`src/rtl/request_unit_if.sv`:
```
// Handshake bundle between the control unit / memory side and the request
// sequencer. The slave modport is the sequencer's view of the bundle.
interface request_unit_if;
  // Control-unit decode and memory hit strobes
  logic iMemRe;
  logic dMemRe;
  logic dMemWr;
  logic Halt;
  logic iHit;
  logic dHit;
  // Sequencer outputs
  logic imemREN;
  logic dmemREN;
  logic dmemWEN;
  logic pcEn;
  logic halt;
  logic err;

  modport master (
    output iMemRe, dMemRe, dMemWr, Halt, iHit, dHit,
    input  imemREN, dmemREN, dmemWEN, pcEn, halt, err
  );

  modport slave (
    input  iMemRe, dMemRe, dMemWr, Halt, iHit, dHit,
    output imemREN, dmemREN, dmemWEN, pcEn, halt, err
  );
endinterface

```
`src/rtl/request_unit.sv`:
```
// Memory-request sequencer: one instruction fetch, then at most one data
// access per instruction. Each request is held until its hit; retirement is
// signalled by a single-cycle pcEn. Also counts stall cycles and flags hung
// (timed-out) or illegal (load+store) data requests.
module request_unit #(
  parameter int CNT_W   = 32,
  parameter int TIMEOUT = 1024
) (
  input  logic             CLK,
  input  logic             RST,
  request_unit_if.slave    bus,
  output logic [CNT_W-1:0] stall_cnt
);

  // Wait counter only needs to reach TIMEOUT-1; it parks there once err fires.
  localparam int              WAIT_W    = (TIMEOUT > 1) ? $clog2(TIMEOUT) : 1;
  localparam logic [WAIT_W-1:0] WAIT_LAST = WAIT_W'(TIMEOUT - 1);

  typedef enum logic [1:0] {
    S_FETCH  = 2'd0,
    S_DATA   = 2'd1,
    S_HALTED = 2'd2
  } state_t;

  state_t            r_state;
  logic              r_dmem_ren;
  logic              r_dmem_wen;
  logic              r_halt;
  logic              r_err;
  logic [CNT_W-1:0]  r_stall_cnt;
  logic [WAIT_W-1:0] r_wait;

  state_t            w_state_next;
  logic              w_dmem_ren_next;
  logic              w_dmem_wen_next;
  logic              w_halt_next;
  logic              w_err_next;
  logic              w_stall;
  logic [CNT_W-1:0]  w_stall_cnt_next;
  logic [WAIT_W-1:0] w_wait_next;
  logic              w_imem_ren;
  logic              w_pc_en;

  // State register; reset returns to FETCH regardless of where we are.
  always_ff @(posedge CLK) begin
    if (RST) r_state <= S_FETCH;
    else     r_state <= w_state_next;
  end

  // Next-state, request and retirement decode.
  always_comb begin
    w_state_next    = r_state;
    w_dmem_ren_next = r_dmem_ren;
    w_dmem_wen_next = r_dmem_wen;
    w_halt_next     = r_halt;
    w_err_next      = r_err;
    w_wait_next     = r_wait;
    w_stall         = 1'b0;
    w_imem_ren      = 1'b0;
    w_pc_en         = 1'b0;

    case (r_state)
      S_FETCH: begin
        w_imem_ren = bus.iMemRe;
        if (bus.iHit) begin
          if (bus.Halt) begin
            // HALT wins over any data op decoded alongside it.
            w_state_next = S_HALTED;
            w_halt_next  = 1'b1;
          end else if (bus.dMemWr) begin
            // Load+store together is illegal; it proceeds as a store.
            w_state_next    = S_DATA;
            w_dmem_wen_next = 1'b1;
            w_dmem_ren_next = 1'b0;
            if (bus.dMemRe) w_err_next = 1'b1;
          end else if (bus.dMemRe) begin
            w_state_next    = S_DATA;
            w_dmem_ren_next = 1'b1;
            w_dmem_wen_next = 1'b0;
          end else begin
            // No data phase: retire in the fetch-hit cycle.
            w_pc_en = 1'b1;
          end
        end else begin
          w_stall = bus.iMemRe;
        end
      end

      S_DATA: begin
        if (bus.dHit) begin
          w_pc_en         = 1'b1;
          w_dmem_ren_next = 1'b0;
          w_dmem_wen_next = 1'b0;
          w_wait_next     = '0;
          w_state_next    = S_FETCH;
        end else begin
          // Keep waiting even after the timeout is flagged; no abort.
          w_stall = 1'b1;
          if (r_wait == WAIT_LAST) w_err_next  = 1'b1;
          else                     w_wait_next = r_wait + WAIT_W'(1);
        end
      end

      S_HALTED: begin
        // Absorbing: nothing moves until reset.
      end

      default: begin
        w_state_next    = S_FETCH;
        w_dmem_ren_next = 1'b0;
        w_dmem_wen_next = 1'b0;
      end
    endcase

    // Saturating stall counter.
    if (w_stall && (r_stall_cnt != {CNT_W{1'b1}}))
      w_stall_cnt_next = r_stall_cnt + CNT_W'(1);
    else
      w_stall_cnt_next = r_stall_cnt;
  end

  // Registered request lines, sticky flags and counters.
  always_ff @(posedge CLK) begin
    if (RST) begin
      r_dmem_ren  <= 1'b0;
      r_dmem_wen  <= 1'b0;
      r_halt      <= 1'b0;
      r_err       <= 1'b0;
      r_stall_cnt <= '0;
      r_wait      <= '0;
    end else begin
      r_dmem_ren  <= w_dmem_ren_next;
      r_dmem_wen  <= w_dmem_wen_next;
      r_halt      <= w_halt_next;
      r_err       <= w_err_next;
      r_stall_cnt <= w_stall_cnt_next;
      r_wait      <= w_wait_next;
    end
  end

  assign bus.imemREN = w_imem_ren;
  assign bus.dmemREN = r_dmem_ren;
  assign bus.dmemWEN = r_dmem_wen;
  assign bus.pcEn    = w_pc_en;
  assign bus.halt    = r_halt;
  assign bus.err     = r_err;
  assign stall_cnt   = r_stall_cnt;

endmodule

```
`src/flat_wrapper.sv`:
```
// flat-port wrapper written by rule: the top's interface ports become plain ports
module request_unit_flat 
#(
  parameter int CNT_W   = 32,
  parameter int TIMEOUT = 1024
)
  (CLK, RST, stall_cnt, bus_iMemRe, bus_dMemRe, bus_dMemWr, bus_Halt, bus_iHit, bus_dHit, bus_imemREN, bus_dmemREN, bus_dmemWEN, bus_pcEn, bus_halt, bus_err);
  request_unit_if bus_i ();
  input  logic CLK;
  input  logic RST;
  output logic [CNT_W-1:0] stall_cnt;
  input wire logic [$bits(bus_i.iMemRe)-1:0] bus_iMemRe;
  input wire logic [$bits(bus_i.dMemRe)-1:0] bus_dMemRe;
  input wire logic [$bits(bus_i.dMemWr)-1:0] bus_dMemWr;
  input wire logic [$bits(bus_i.Halt)-1:0] bus_Halt;
  input wire logic [$bits(bus_i.iHit)-1:0] bus_iHit;
  input wire logic [$bits(bus_i.dHit)-1:0] bus_dHit;
  output wire logic [$bits(bus_i.imemREN)-1:0] bus_imemREN;
  output wire logic [$bits(bus_i.dmemREN)-1:0] bus_dmemREN;
  output wire logic [$bits(bus_i.dmemWEN)-1:0] bus_dmemWEN;
  output wire logic [$bits(bus_i.pcEn)-1:0] bus_pcEn;
  output wire logic [$bits(bus_i.halt)-1:0] bus_halt;
  output wire logic [$bits(bus_i.err)-1:0] bus_err;
  assign bus_i.iMemRe = bus_iMemRe;
  assign bus_i.dMemRe = bus_dMemRe;
  assign bus_i.dMemWr = bus_dMemWr;
  assign bus_i.Halt = bus_Halt;
  assign bus_i.iHit = bus_iHit;
  assign bus_i.dHit = bus_dHit;
  assign bus_imemREN = bus_i.imemREN;
  assign bus_dmemREN = bus_i.dmemREN;
  assign bus_dmemWEN = bus_i.dmemWEN;
  assign bus_pcEn = bus_i.pcEn;
  assign bus_halt = bus_i.halt;
  assign bus_err = bus_i.err;
  request_unit #(.CNT_W(CNT_W), .TIMEOUT(TIMEOUT)) u_core (.CLK(CLK), .RST(RST), .bus(bus_i), .stall_cnt(stall_cnt));
endmodule
```
`config.mk`:
```
export PLATFORM = ihp-sg13g2
export DESIGN_NAME = request_unit_flat
export DESIGN_NICKNAME = d
export VERILOG_FILES = /design/src/rtl/request_unit_if.sv /design/src/rtl/request_unit.sv /design/src/flat_wrapper.sv
export SDC_FILE = /design/constraint.sdc
export NUM_CORES = 1
export LEC_CHECK = 0
export ABC_AREA = 1
export BUFFER_PORTS_ARGS = -buffer_cell sg13g2_buf_4
export CORE_ASPECT_RATIO = 1.1
export CORE_MARGIN = 30
export CORE_UTILIZATION = 55
export DETAILED_ROUTE_END_ITERATION = 8
export PLACE_DENSITY = 0.79
export SLEW_MARGIN = 20
export SYNTH_ARGS = -nofsm -noshare
export SYNTH_HDL_FRONTEND = slang
export SYNTH_SLANG_ARGS = --single-unit
```
`constraint.sdc`:
```
create_clock -name CLK -period 7.1 [get_ports CLK]
set_clock_uncertainty 0.2 [all_clocks]
set_input_delay 0.355 -clock CLK [delete_from_list [all_inputs] [get_ports CLK]]
set_output_delay 0.355 -clock CLK [all_outputs]
set_load 0.01 [all_outputs]
```
==> flow_summary.json, run 1 <==
{
  "cell_internal_pwr_mw": 0.439,
  "finalCriticalPeriod_ps": 3080,
  "io_buffers": 45,
  "cts.reportedPaths.clkPinSlew_ps": 40,
  "arrival_ps": 2980,
  "cts_setup_buffers": 0,
  "startpoint_type": "flip-flop",
  "dpl_cell_area_um2": 5780,
  "yosys.area.top_type": "dfrbpq_1",
  "die_area_um2": 23600,
  "cp_cell_sequence": "nand3_1 > nor3_2 > nand4_1 > nor3_2 > nand4_1 > nor3_2 > nand3_1 > nor3_2 > nand3_1 > nor3_2 > nand3_1 > buf_1 > buf_1 > nand2_2 > nand2_1 > a21oi_1",
  "status": "completed",
  "track_usage_pct": 5.29,
  "hold_viol": 0,
  "required_ps": 7000,
  "grt_start_max_net_pins": 9,
  "tightest_slew_ps": 273,
  "worstSetupPathType": "reg -> reg",
  "clkPwrFrac_pct": 19.5,
  "holdWs_ps": 74.9,
  "drtIter0Drc": 202,
  "fp.dieH_um": 158,
  "route.detailed.drc": 0,
  "gp_congestion": 0.510,
  "wl_mm": 8.85,
  "ys_types": 24,
  "core_um2": 8390,
  "final_layout_size_suffix_gt1_share_pct": 16.9,
  "drt-vias-per-instance": 5.39,
  "yosysMostFrequentCell": "nand2_1",
  "cts-hold-fix-buffers": 0,
  "p_leak_nw": 181,
  "cts_tree": "built",
  "irDropWorstVdd_mv": 1.01,
  "combPwrFrac_pct": 8.9,
  "max_freq_mhz": 325,
  "ys_ff_latch": 48,
  "p_per_area_nw_per_um2": 89.6,
  "yosys-top-cells-count": "nand2_1, inv_1, dfrbpq_1, nor2_1, a21oi_1",
  "worst_path_most_repeated_cell": "nor3_2",
  "placed_cells": 442,
  "synth_area_leaders": "dfrbpq_1, nand2_1, a21oi_1, nor2_1, inv_1",
  "cp_max_fo": 8,
  "drt_pre_antenna_iters": 4,
  "yosys_most_used_dff": "dfrbpq_1",
  "ios": 46,
  "multi_input_area_um2": 2070,
  "setup_tns_ps": 0,
  "tapCellCount": 0,
  "yosysSeqAreaShare_pct": 48.8,
  "cts_resized": 0,
  "slew_headroom_pct": 89.1,
  "netlist_area_um2": 4820,
  "final_area_um2": 5910,
  "htree_levels": 3,
  "antenna_found_initial": 0,
  "grt_pass1_vias": 2356,
  "power_switching_mw": 0.0901,
  "grt_overflow": 0,
  "rsz0062_at_grt": "false",
  "grt_pass1_wl_mm": 14.1,
  "hold_path_class": "in -> reg",
  "fillCellCount": 426,
  "setup_viol": 0,
  "max_cap_violations": 0,
  "period_share_pct": 43.4,
  "fin_util_pct": 70.5,
  "slew_viol_final": 0,
  "netlist_instances": 348,
  "cpPeakStageDelay_ps": 260,
  "hpwl_mm": 7.21,
  "die_w_um": 149,
  "final_net_count": 461,
  "clockBufferDepth": 2,
  "diodes": 0,
  "start_util_pct": 57.5,
  "endpoint_kind": "flip-flop",
  "wl_per_cell_um": 19.6,
  "core.rowCount": 25,
  "clk_latency_ps": 230,
  "antenna_left": 0,
  "syn_avg_cell_area_um2": 13.9,
  "yosys.area.top_type_share_pct": 48.8,
  "drv_fanout": 0,
  "cts.sinks": 48,
  "vias": 2431,
  "seq_area_um2": 2350,
  "stdcell_count": 451,
  "rrSetupSlack_ps": 4020,
  "yosys_warnings": 1,
  "root_buffer": "buf_4",
  "seqPwrFrac_pct": 71.7,
  "p_sw_share_pct": 17.0,
  "cts_buffers": 9,
  "synthToLayoutAreaGrowth_pct": 22.6,
  "cpMaxStageDelayCell": "nand3_1"
}
final timing paths:
kind | start | end | cells after the start
worst max-delay path | u_core.stall_cnt[2] | u_core.stall_cnt[2] | 16
worst min-delay path | RST | u_core.r_state[1] | 2
worst max register to register | u_core.stall_cnt[2] | u_core.stall_cnt[2] | 16
worst min register to register | u_core.r_wait[3] | u_core.r_wait[3] | 2
cell usage in the layout, fill, tap and decap left out:
master and n:
and3_1 2, nand2_2 15, nor2b_1 9, buf_1 12
a21oi_1 40, nor2_2 2, xnor2_1 1, nand2b_1 3
nor2_1 48, nand2_1 59, nor4_1 1, buf_4 54
and2_1 1, tiehi 48, nand4_1 5, nand3_1 18
o21ai_1 7, inv_1 50, xor2_1 1, nor3_2 5
dfrbpq_1 48, nor3_1 22
kinds of logic after synthesis:
kind of cell           synth area share [%]
AND/OR/NAND/NOR                        33.5
buffers and inverters                  8.16
flip-flops                             48.8
AO/OA/AOI/OAI                          8.84
XOR/XNOR                              0.602
other                                 0.150
flip-flops by register name, indices dropped and copies added (netlist names):
signal              flops
u_core.stall_cnt       32
u_core.bus.err          1
u_core.bus.dmemREN      1
u_core.r_state          2
u_core.bus.halt         1
u_core.r_wait          10
u_core.bus.dmemWEN      1
worst max-delay path: cells and delay by family (launching register included):
kind | cells | cell delay (ps)
DFF | 1 | 200
and+or+nand+nor | 13 | 2020
AOI/OAI and AO/OA | 1 | 80
buffers and inverters | 2 | 430
per-layer routing:
layer	global-route usage (%)	vias up	wire length, um
Metal3	8.26	48	4060
Metal4	0	0	213
Metal5	0	-	0
Metal2	13.5	1080	4580
Metal1	-	1303	-
power by group through the flow:
stage,Combinational [mW],Sequential (mW),Clock [mW]
6_report,0.0470,0.380,0.103
3_3_place_gp,0.0461,0.384,0
3_5_place_dp,0.0467,0.385,0
4_1_cts,0.0469,0.380,0.107
2_1_floorplan,0.0271,0.384,0
5_1_grt,0.0526,0.380,0.116
through the flow:
stage                     power, mW  worst slack [ps]
final                         0.530              4020
after CTS                     0.534              4050
after detailed placement      0.431              4070
after global routing          0.549              3740
after floorplan               0.412              4830
after global placement        0.430              4310
final cells by class:
class,instances,share of cell area (%)
timing repair buffer,57,12.5
clock buffer,9,2.21
multi-input combinational,239,35.0
tie,48,5.89
sequential,48,39.8
inverter,50,4.60
Power figures use the tool's default switching activity.
==> run 2, diff against run 1 <==
--- a/config.mk
+++ b/config.mk
@@ -9,9 +9,9 @@
 export BUFFER_PORTS_ARGS = -buffer_cell sg13g2_buf_4
 export CORE_ASPECT_RATIO = 1.1
 export CORE_MARGIN = 30
-export CORE_UTILIZATION = 55
+export CORE_UTILIZATION = 51
 export DETAILED_ROUTE_END_ITERATION = 8
-export PLACE_DENSITY = 0.79
+export PLACE_DENSITY = 0.77
 export SLEW_MARGIN = 20
 export SYNTH_ARGS = -nofsm -noshare
 export SYNTH_HDL_FRONTEND = slang
==> constraint.sdc (replaced) <==
create_clock -name CLK -period 2.5 [get_ports CLK]
set_clock_uncertainty 0.2 [all_clocks]
set_input_delay 0.125 -clock CLK [delete_from_list [all_inputs] [get_ports CLK]]
set_output_delay 0.125 -clock CLK [all_outputs]
set_load 0.01 [all_outputs]
==> run 2 against run 1 <==
Net effect: the flow now finishes with violations (negative setup slack); core utilization down 0.23 points; power rose to 2.9 times the previous value; cell area up 7.6%; wire length up 8.3%; maximum frequency up 21%; highest routed layer unchanged.
==> flow_summary.json, run 2 (same netlist as run 1, synthesis figures left out) <==
{
  "status": "finished with violations",
  "violations": "negative setup slack",
  "final_area_um2": 6360,
  "rsz0062_at_grt": "true",
  "required_ps": 2400,
  "tapCellCount": 0,
  "clk_latency_ps": 220,
  "cts_buffers": 9,
  "fillCellCount": 458,
  "cpMaxStageDelayCell": "dfrbpq_2",
  "final_layout_size_suffix_gt1_share_pct": 21.9,
  "die_area_um2": 24700,
  "metal2Wirelength_mm": 5.42,
  "core.rowCount": 26,
  "grt_pass1_vias": 2332,
  "critPathTopFamily": "simple AND/OR/NAND/NOR gates",
  "p_leak_nw": 200,
  "endpoint_kind": "flip-flop",
  "cpPeakStageDelay_ps": 200,
  "seqPwrFrac_pct": 71.3,
  "p_per_area_nw_per_um2": 238,
  "worst_path_most_repeated_cell": "nor3_2",
  "irDropWorstVdd_mv": 1.79,
  "arrival_ps": 2440,
  "vias": 2524,
  "clkPwrFrac_pct": 18.9,
  "global_route.usage.metal4_pct": 0,
  "placed_cells": 447,
  "io_buffers": 45,
  "globalRoutemetal2Util_pct": 13.9,
  "htree_levels": 3,
  "drt-vias-per-instance": 5.26,
  "cp_cell_sequence": "nand3_1 > nor3_2 > nand4_1 > nor3_2 > nand4_1 > nor3_2 > nand3_1 > nor3_2 > nand3_1 > nor3_2 > nand3_1 > buf_8 > buf_8 > nand2_2 > nand2_1 > a21oi_1",
  "slew_viol_final": 0,
  "cell_internal_pwr_mw": 1.26,
  "cts_tree": "built",
  "stdcell_count": 480,
  "wl_metal3_mm": 3.82,
  "power_switching_mw": 0.257,
  "synthToLayoutAreaGrowth_pct": 31.9,
  "gp_congestion": 0.503,
  "grt_pass1_wl_mm": 14.4,
  "layout_commonest_cell": "buf_4",
  "core_um2": 9060,
  "drtIter0Drc": 158,
  "period_share_pct": 101,
  "ios": 46,
  "cts.reportedPaths.clkPinSlew_ps": 50,
  "drt_pre_antenna_iters": 4,
  "use_metal3_pct": 7.28,
  "dpl_cell_area_um2": 5830,
  "largest_reg_flops": 32,
  "hold_path_class": "reg -> reg",
  "grt_start_max_net_pins": 9,
  "finalCriticalPeriod_ps": 2540,
  "cp_num_buf_inv": 2,
  "wl_mm": 9.58,
  "hold_viol": 0,
  "finalWorstSetupSlack_ps": -36.5,
  "antenna_found_initial": 0,
  "max_cap_violations": 0,
  "setup_viol": 15,
  "wl_metal4_um": 345,
  "grt_overflow": 0,
  "antenna_left": 0,
  "drv_fanout": 0,
  "startpoint_type": "flip-flop",
  "cts.sinks": 48,
  "p_sw_share_pct": 17.0,
  "track_usage_pct": 5.10,
  "die_w_um": 153,
  "combPwrFrac_pct": 9.8,
  "clockBufferDepth": 2,
  "hpwl_mm": 7.42,
  "final_cell_mix": "buf_4, nand2_1, inv_1, tiehi, dfrbpq_1",
  "wl_per_cell_um": 20.0,
  "tightest_slew_ps": 270,
  "worstSetupPathType": "reg -> reg",
  "cp_max_fo": 8,
  "diodes": 0,
  "max_freq_mhz": 394,
  "root_buffer": "buf_4",
  "grt.busiest_layer": "Metal2",
  "start_util_pct": 53.2,
  "route.detailed.drc": 0,
  "final_net_count": 490,
  "fp.dieH_um": 162,
  "slew_headroom_pct": 89.2
}
## run 2: cell types whose count changed in the layout (fill, tap and decap cells not counted), moves of 6 or more
cell           before  now
buf_1              12   30
dlygate4sd3_1       0    7
a21oi_1            40   34
nand2_2            15   21
nand2_1            59   53
a21oi_2             0    6
## run 2: stage by stage
step	setup WS [ps]	power [mW]	TNS [ps]	util, %	hold slack, ps
2_1_floorplan	230	1.17	0	-	-16.3
3_3_place_gp	160	1.22	0	64.4	77.8
3_5_place_dp	36.2	1.23	0	64.4	88.2
4_1_cts	1.32	1.52	0	67.0	0.998
5_1_grt	-144	1.57	-3250	70.2	119
6_report	-36.5	1.51	-231	70.2	99.5
## run 2: final timing paths
check	to	startpoint	slack, ps	depth (start not counted)
worst max register to register	u_core.stall_cnt[4]	u_core.stall_cnt[0]	-40	16
worst max-delay path	u_core.stall_cnt[4]	u_core.stall_cnt[0]	-40	16
worst min register to register	u_core.r_wait[3]	u_core.r_wait[3]	100	2
worst min-delay path	u_core.r_wait[3]	u_core.r_wait[3]	100	2
## run 2: area by class of cell
class,count,area (um^2),area share (%)
Clock buffer,9,131,2.05
Inverter,50,274,4.31
Multi-Input combinational cell,239,2170,34.1
Sequential cell,48,2360,37.1
Tie cell,48,348,5.48
Timing Repair Buffer,86,1080,17.0
## run 2: worst register-to-register path, stage delays in order, from the launching register on
cell	delay, ps
dfrbpq_2	200
nand3_1	140
nor3_2	150
nand4_1	180
nor3_2	130
nand4_1	180
nor3_2	140
nand3_1	130
nor3_2	140
nand3_1	140
nor3_2	140
nand3_1	150
buf_8	130
buf_8	90
nand2_2	40
nand2_1	70
a21oi_1	80
## run 2: timing repair
action,in CTS,in global routing
setup buffers,1,16
hold endpoints to repair,13,1
gates cloned,0,0
pin swaps,0,10
setup endpoints to repair,2,32
gates resized for setup,0,33
hold buffers,6,1
## run 2: metal layers
layer   vias up  share of wire, %
Metal5        -                 0
Metal2     1099                57
Metal1     1368                 -
Metal3       57                40
Metal4        0               3.6
## run 2: power by group through the flow
stage | clock network, mW | logic, mW | registers, mW
after floorplan | 0 | 0.0770 | 1.09
after global placement | 0 | 0.132 | 1.09
after detailed placement | 0 | 0.136 | 1.09
after CTS | 0.299 | 0.142 | 1.08
after global routing | 0.324 | 0.166 | 1.08
final | 0.286 | 0.148 | 1.08
==> run 3, diff against run 2 <==
--- a/config.mk
+++ b/config.mk
@@ -11,7 +11,8 @@
 export CORE_MARGIN = 30
 export CORE_UTILIZATION = 51
 export DETAILED_ROUTE_END_ITERATION = 8
-export PLACE_DENSITY = 0.77
+export PLACE_DENSITY_LB_ADDON = 0.1
+export SETUP_SLACK_MARGIN = 0.05
 export SLEW_MARGIN = 20
 export SYNTH_ARGS = -nofsm -noshare
 export SYNTH_HDL_FRONTEND = slang
==> run 3 against run 2 <==
Net effect: the flow still finishes with violations (negative setup slack); power grew 0.34%; cell area is 0.48% higher; non-clock buffer count increased by 12; critical endpoint is now u_core.stall_cnt[13]; sequential cell count unchanged; largest power group unchanged; sequential power hardly changed; maximum frequency down 2.0%; count of clock-buffer cells in the layout stayed put; die area unchanged; register-to-register slack lost 50 ps; critical path depth is 1 higher.
==> flow_summary.json, run 3 (same netlist as run 1, synthesis figures left out) <==
{
  "synthToLayoutAreaGrowth_pct": 32.5,
  "slew_headroom_pct": 89.4,
  "multi_input_area_um2": 2120,
  "final_net_count": 502,
  "grt_start_max_net_pins": 9,
  "endpoint_kind": "flip-flop",
  "gp_congestion": 0.493,
  "drtIter0Drc": 182,
  "grt_pass1_wl_mm": 15.3,
  "tapCellCount": 0,
  "hold_path_class": "in -> reg",
  "drv_fanout": 0,
  "clk_latency_ps": 230,
  "core.rowCount": 26,
  "seq_area_um2": 2360,
  "cts.reportedPaths.clkPinSlew_ps": 50,
  "stdcell_count": 492,
  "finalWorstSetupSlack_ps": -87.0,
  "reg2reg_to": "u_core.stall_cnt[13]",
  "cts_tree": "built",
  "max_freq_mhz": 387,
  "rr_worst_depth": 17,
  "route.detailed.drc": 0,
  "whs_endpoint": "u_core.bus.err",
  "hpwl_mm": 7.47,
  "cts_buffers": 9,
  "hold_depth": 4,
  "cp_cell_sequence": "nand3_1 > nor3_2 > nand4_1 > nor3_2 > nand4_1 > buf_1 > nor3_2 > nand3_1 > nor3_2 > nand3_1 > nor3_2 > nand3_1 > buf_4 > buf_8 > nand3_1 > nand2_2 > nor2_2",
  "cts.sinks": 48,
  "worstSetupPathType": "reg -> reg",
  "arrival_ps": 2490,
  "metal2Wirelength_mm": 5.33,
  "p_leak_nw": 197,
  "drt-vias-per-instance": 5.26,
  "status": "finished with violations",
  "ios": 46,
  "hold_viol": 0,
  "violations": "negative setup slack",
  "fin_util_pct": 70.6,
  "max_cap_violations": 0,
  "wl_mm": 9.75,
  "antenna_left": 0,
  "largest_reg_flops": 32,
  "diodes": 0,
  "die_area_um2": 24700,
  "p_per_area_nw_per_um2": 238,
  "clockBufferDepth": 2,
  "fillCellCount": 464,
  "antenna_found_initial": 0,
  "root_buffer": "buf_4",
  "track_usage_pct": 5.41,
  "placed_cells": 451,
  "cpPeakStageDelay_ps": 220,
  "grt_overflow": 0,
  "htree_levels": 3,
  "fp.dieH_um": 162,
  "die_w_um": 153,
  "vias": 2587,
  "period_share_pct": 103,
  "irDropWorstVdd_mv": 1.61,
  "rsz0062_at_grt": "true",
  "drt_pre_antenna_iters": 4,
  "tightest_slew_ps": 266,
  "rrSetupSlack_ps": -90,
  "finalCriticalPeriod_ps": 2590,
  "wl_metal3_mm": 4.02,
  "cpMaxStageDelayCell": "nand4_1",
  "setup_viol": 29,
  "core_um2": 9060,
  "cp_max_fo": 8,
  "grt_pass1_vias": 2523,
  "startpoint_type": "flip-flop",
  "io_buffers": 45,
  "final_cell_mix": "nand2_1, buf_4, inv_1, tiehi, dfrbpq_1",
  "slew_viol_final": 0,
  "hold_path.startpoint": "bus_dMemRe",
  "cp_num_buf_inv": 3,
  "critPathTopFamily": "simple AND/OR/NAND/NOR gates",
  "start_util_pct": 53.2,
  "wl_per_cell_um": 19.8,
  "required_ps": 2410,
  "r2r-start": "u_core.stall_cnt[1]",
  "final_layout_size_suffix_gt1_share_pct": 19.3,
  "wl_metal4_um": 408
}
==> run 3: report_power, final <==
part,internal [mW],switching [mW]
clock network,0.133,0.165
logic,0.0560,0.0887
registers,1.07,0.0110
total,1.25,0.264
==> run 3: layout make-up <==
cell class | instances | share of cell area, %
sequential | 48 | 36.8
multi-input combinational | 239 | 33.2
timing repair buffer | 98 | 18.3
tie | 48 | 5.45
inverter | 50 | 4.26
clock buffer | 9 | 2.04
==> run 3: metal layers <==
layer   track usage, %  part of all wire (%)
Metal4          0.0551                   4.2
Metal2            14.3                    55
Metal3            8.03                    41
Metal5          0.0284                     0
==> run 3: what timing repair did <==
item,4_1_cts,5_1_grt
hold buffers,6,0
resized for setup,0,22
endpoints found under the hold margin,9,0
pin swaps,3,12
endpoints found under the setup margin,14,32
setup buffers,17,14
==> run 3: worst max path at each step <==
stage | startpoint | to | slack, ps | cells after the start
6_report | u_core.stall_cnt[1] | u_core.stall_cnt[13] | -90 | 17
5_1_grt | u_core.stall_cnt[2] | u_core.stall_cnt[13] | -260 | 17
4_1_cts | u_core.stall_cnt[1] | u_core.stall_cnt[2] | 50 | 16
2_1_floorplan | u_core.stall_cnt[2] | u_core.stall_cnt[22] | 230 | 16
3_5_place_dp | u_core.stall_cnt[2] | u_core.stall_cnt[2] | 40 | 16
3_3_place_gp | u_core.stall_cnt[2] | u_core.stall_cnt[25] | 130 | 15
==> run 3: worst register-to-register path, stage delays in order, from the launching register on <==
cell and delay [ps]:
dfrbpq_2 200, nand3_1 130, nor3_2 160, nand4_1 220, nor3_2 140, nand4_1 150, buf_1 120, nor3_2 100
nand3_1 120, nor3_2 120, nand3_1 140, nor3_2 120, nand3_1 140, buf_4 140, buf_8 100, nand3_1 70
nand2_2 60, nor2_2 50
==> run 3: metrics by stage <==
step | setup slack (ps) | power (mW) | hold slack, ps | instance area (um^2) | setup TNS [ps]
after floorplan | 230 | 1.17 | -16.3 | 5160 | 0
after global placement | 132 | 1.23 | 80.3 | 5860 | 0
after detailed placement | 39.0 | 1.23 | 77.6 | 5860 | 0
after CTS | 49.4 | 1.53 | 29.7 | 6220 | 0
after global routing | -260 | 1.58 | 17.3 | 6390 | -7010
final | -87.0 | 1.52 | 36.2 | 6390 | -1600
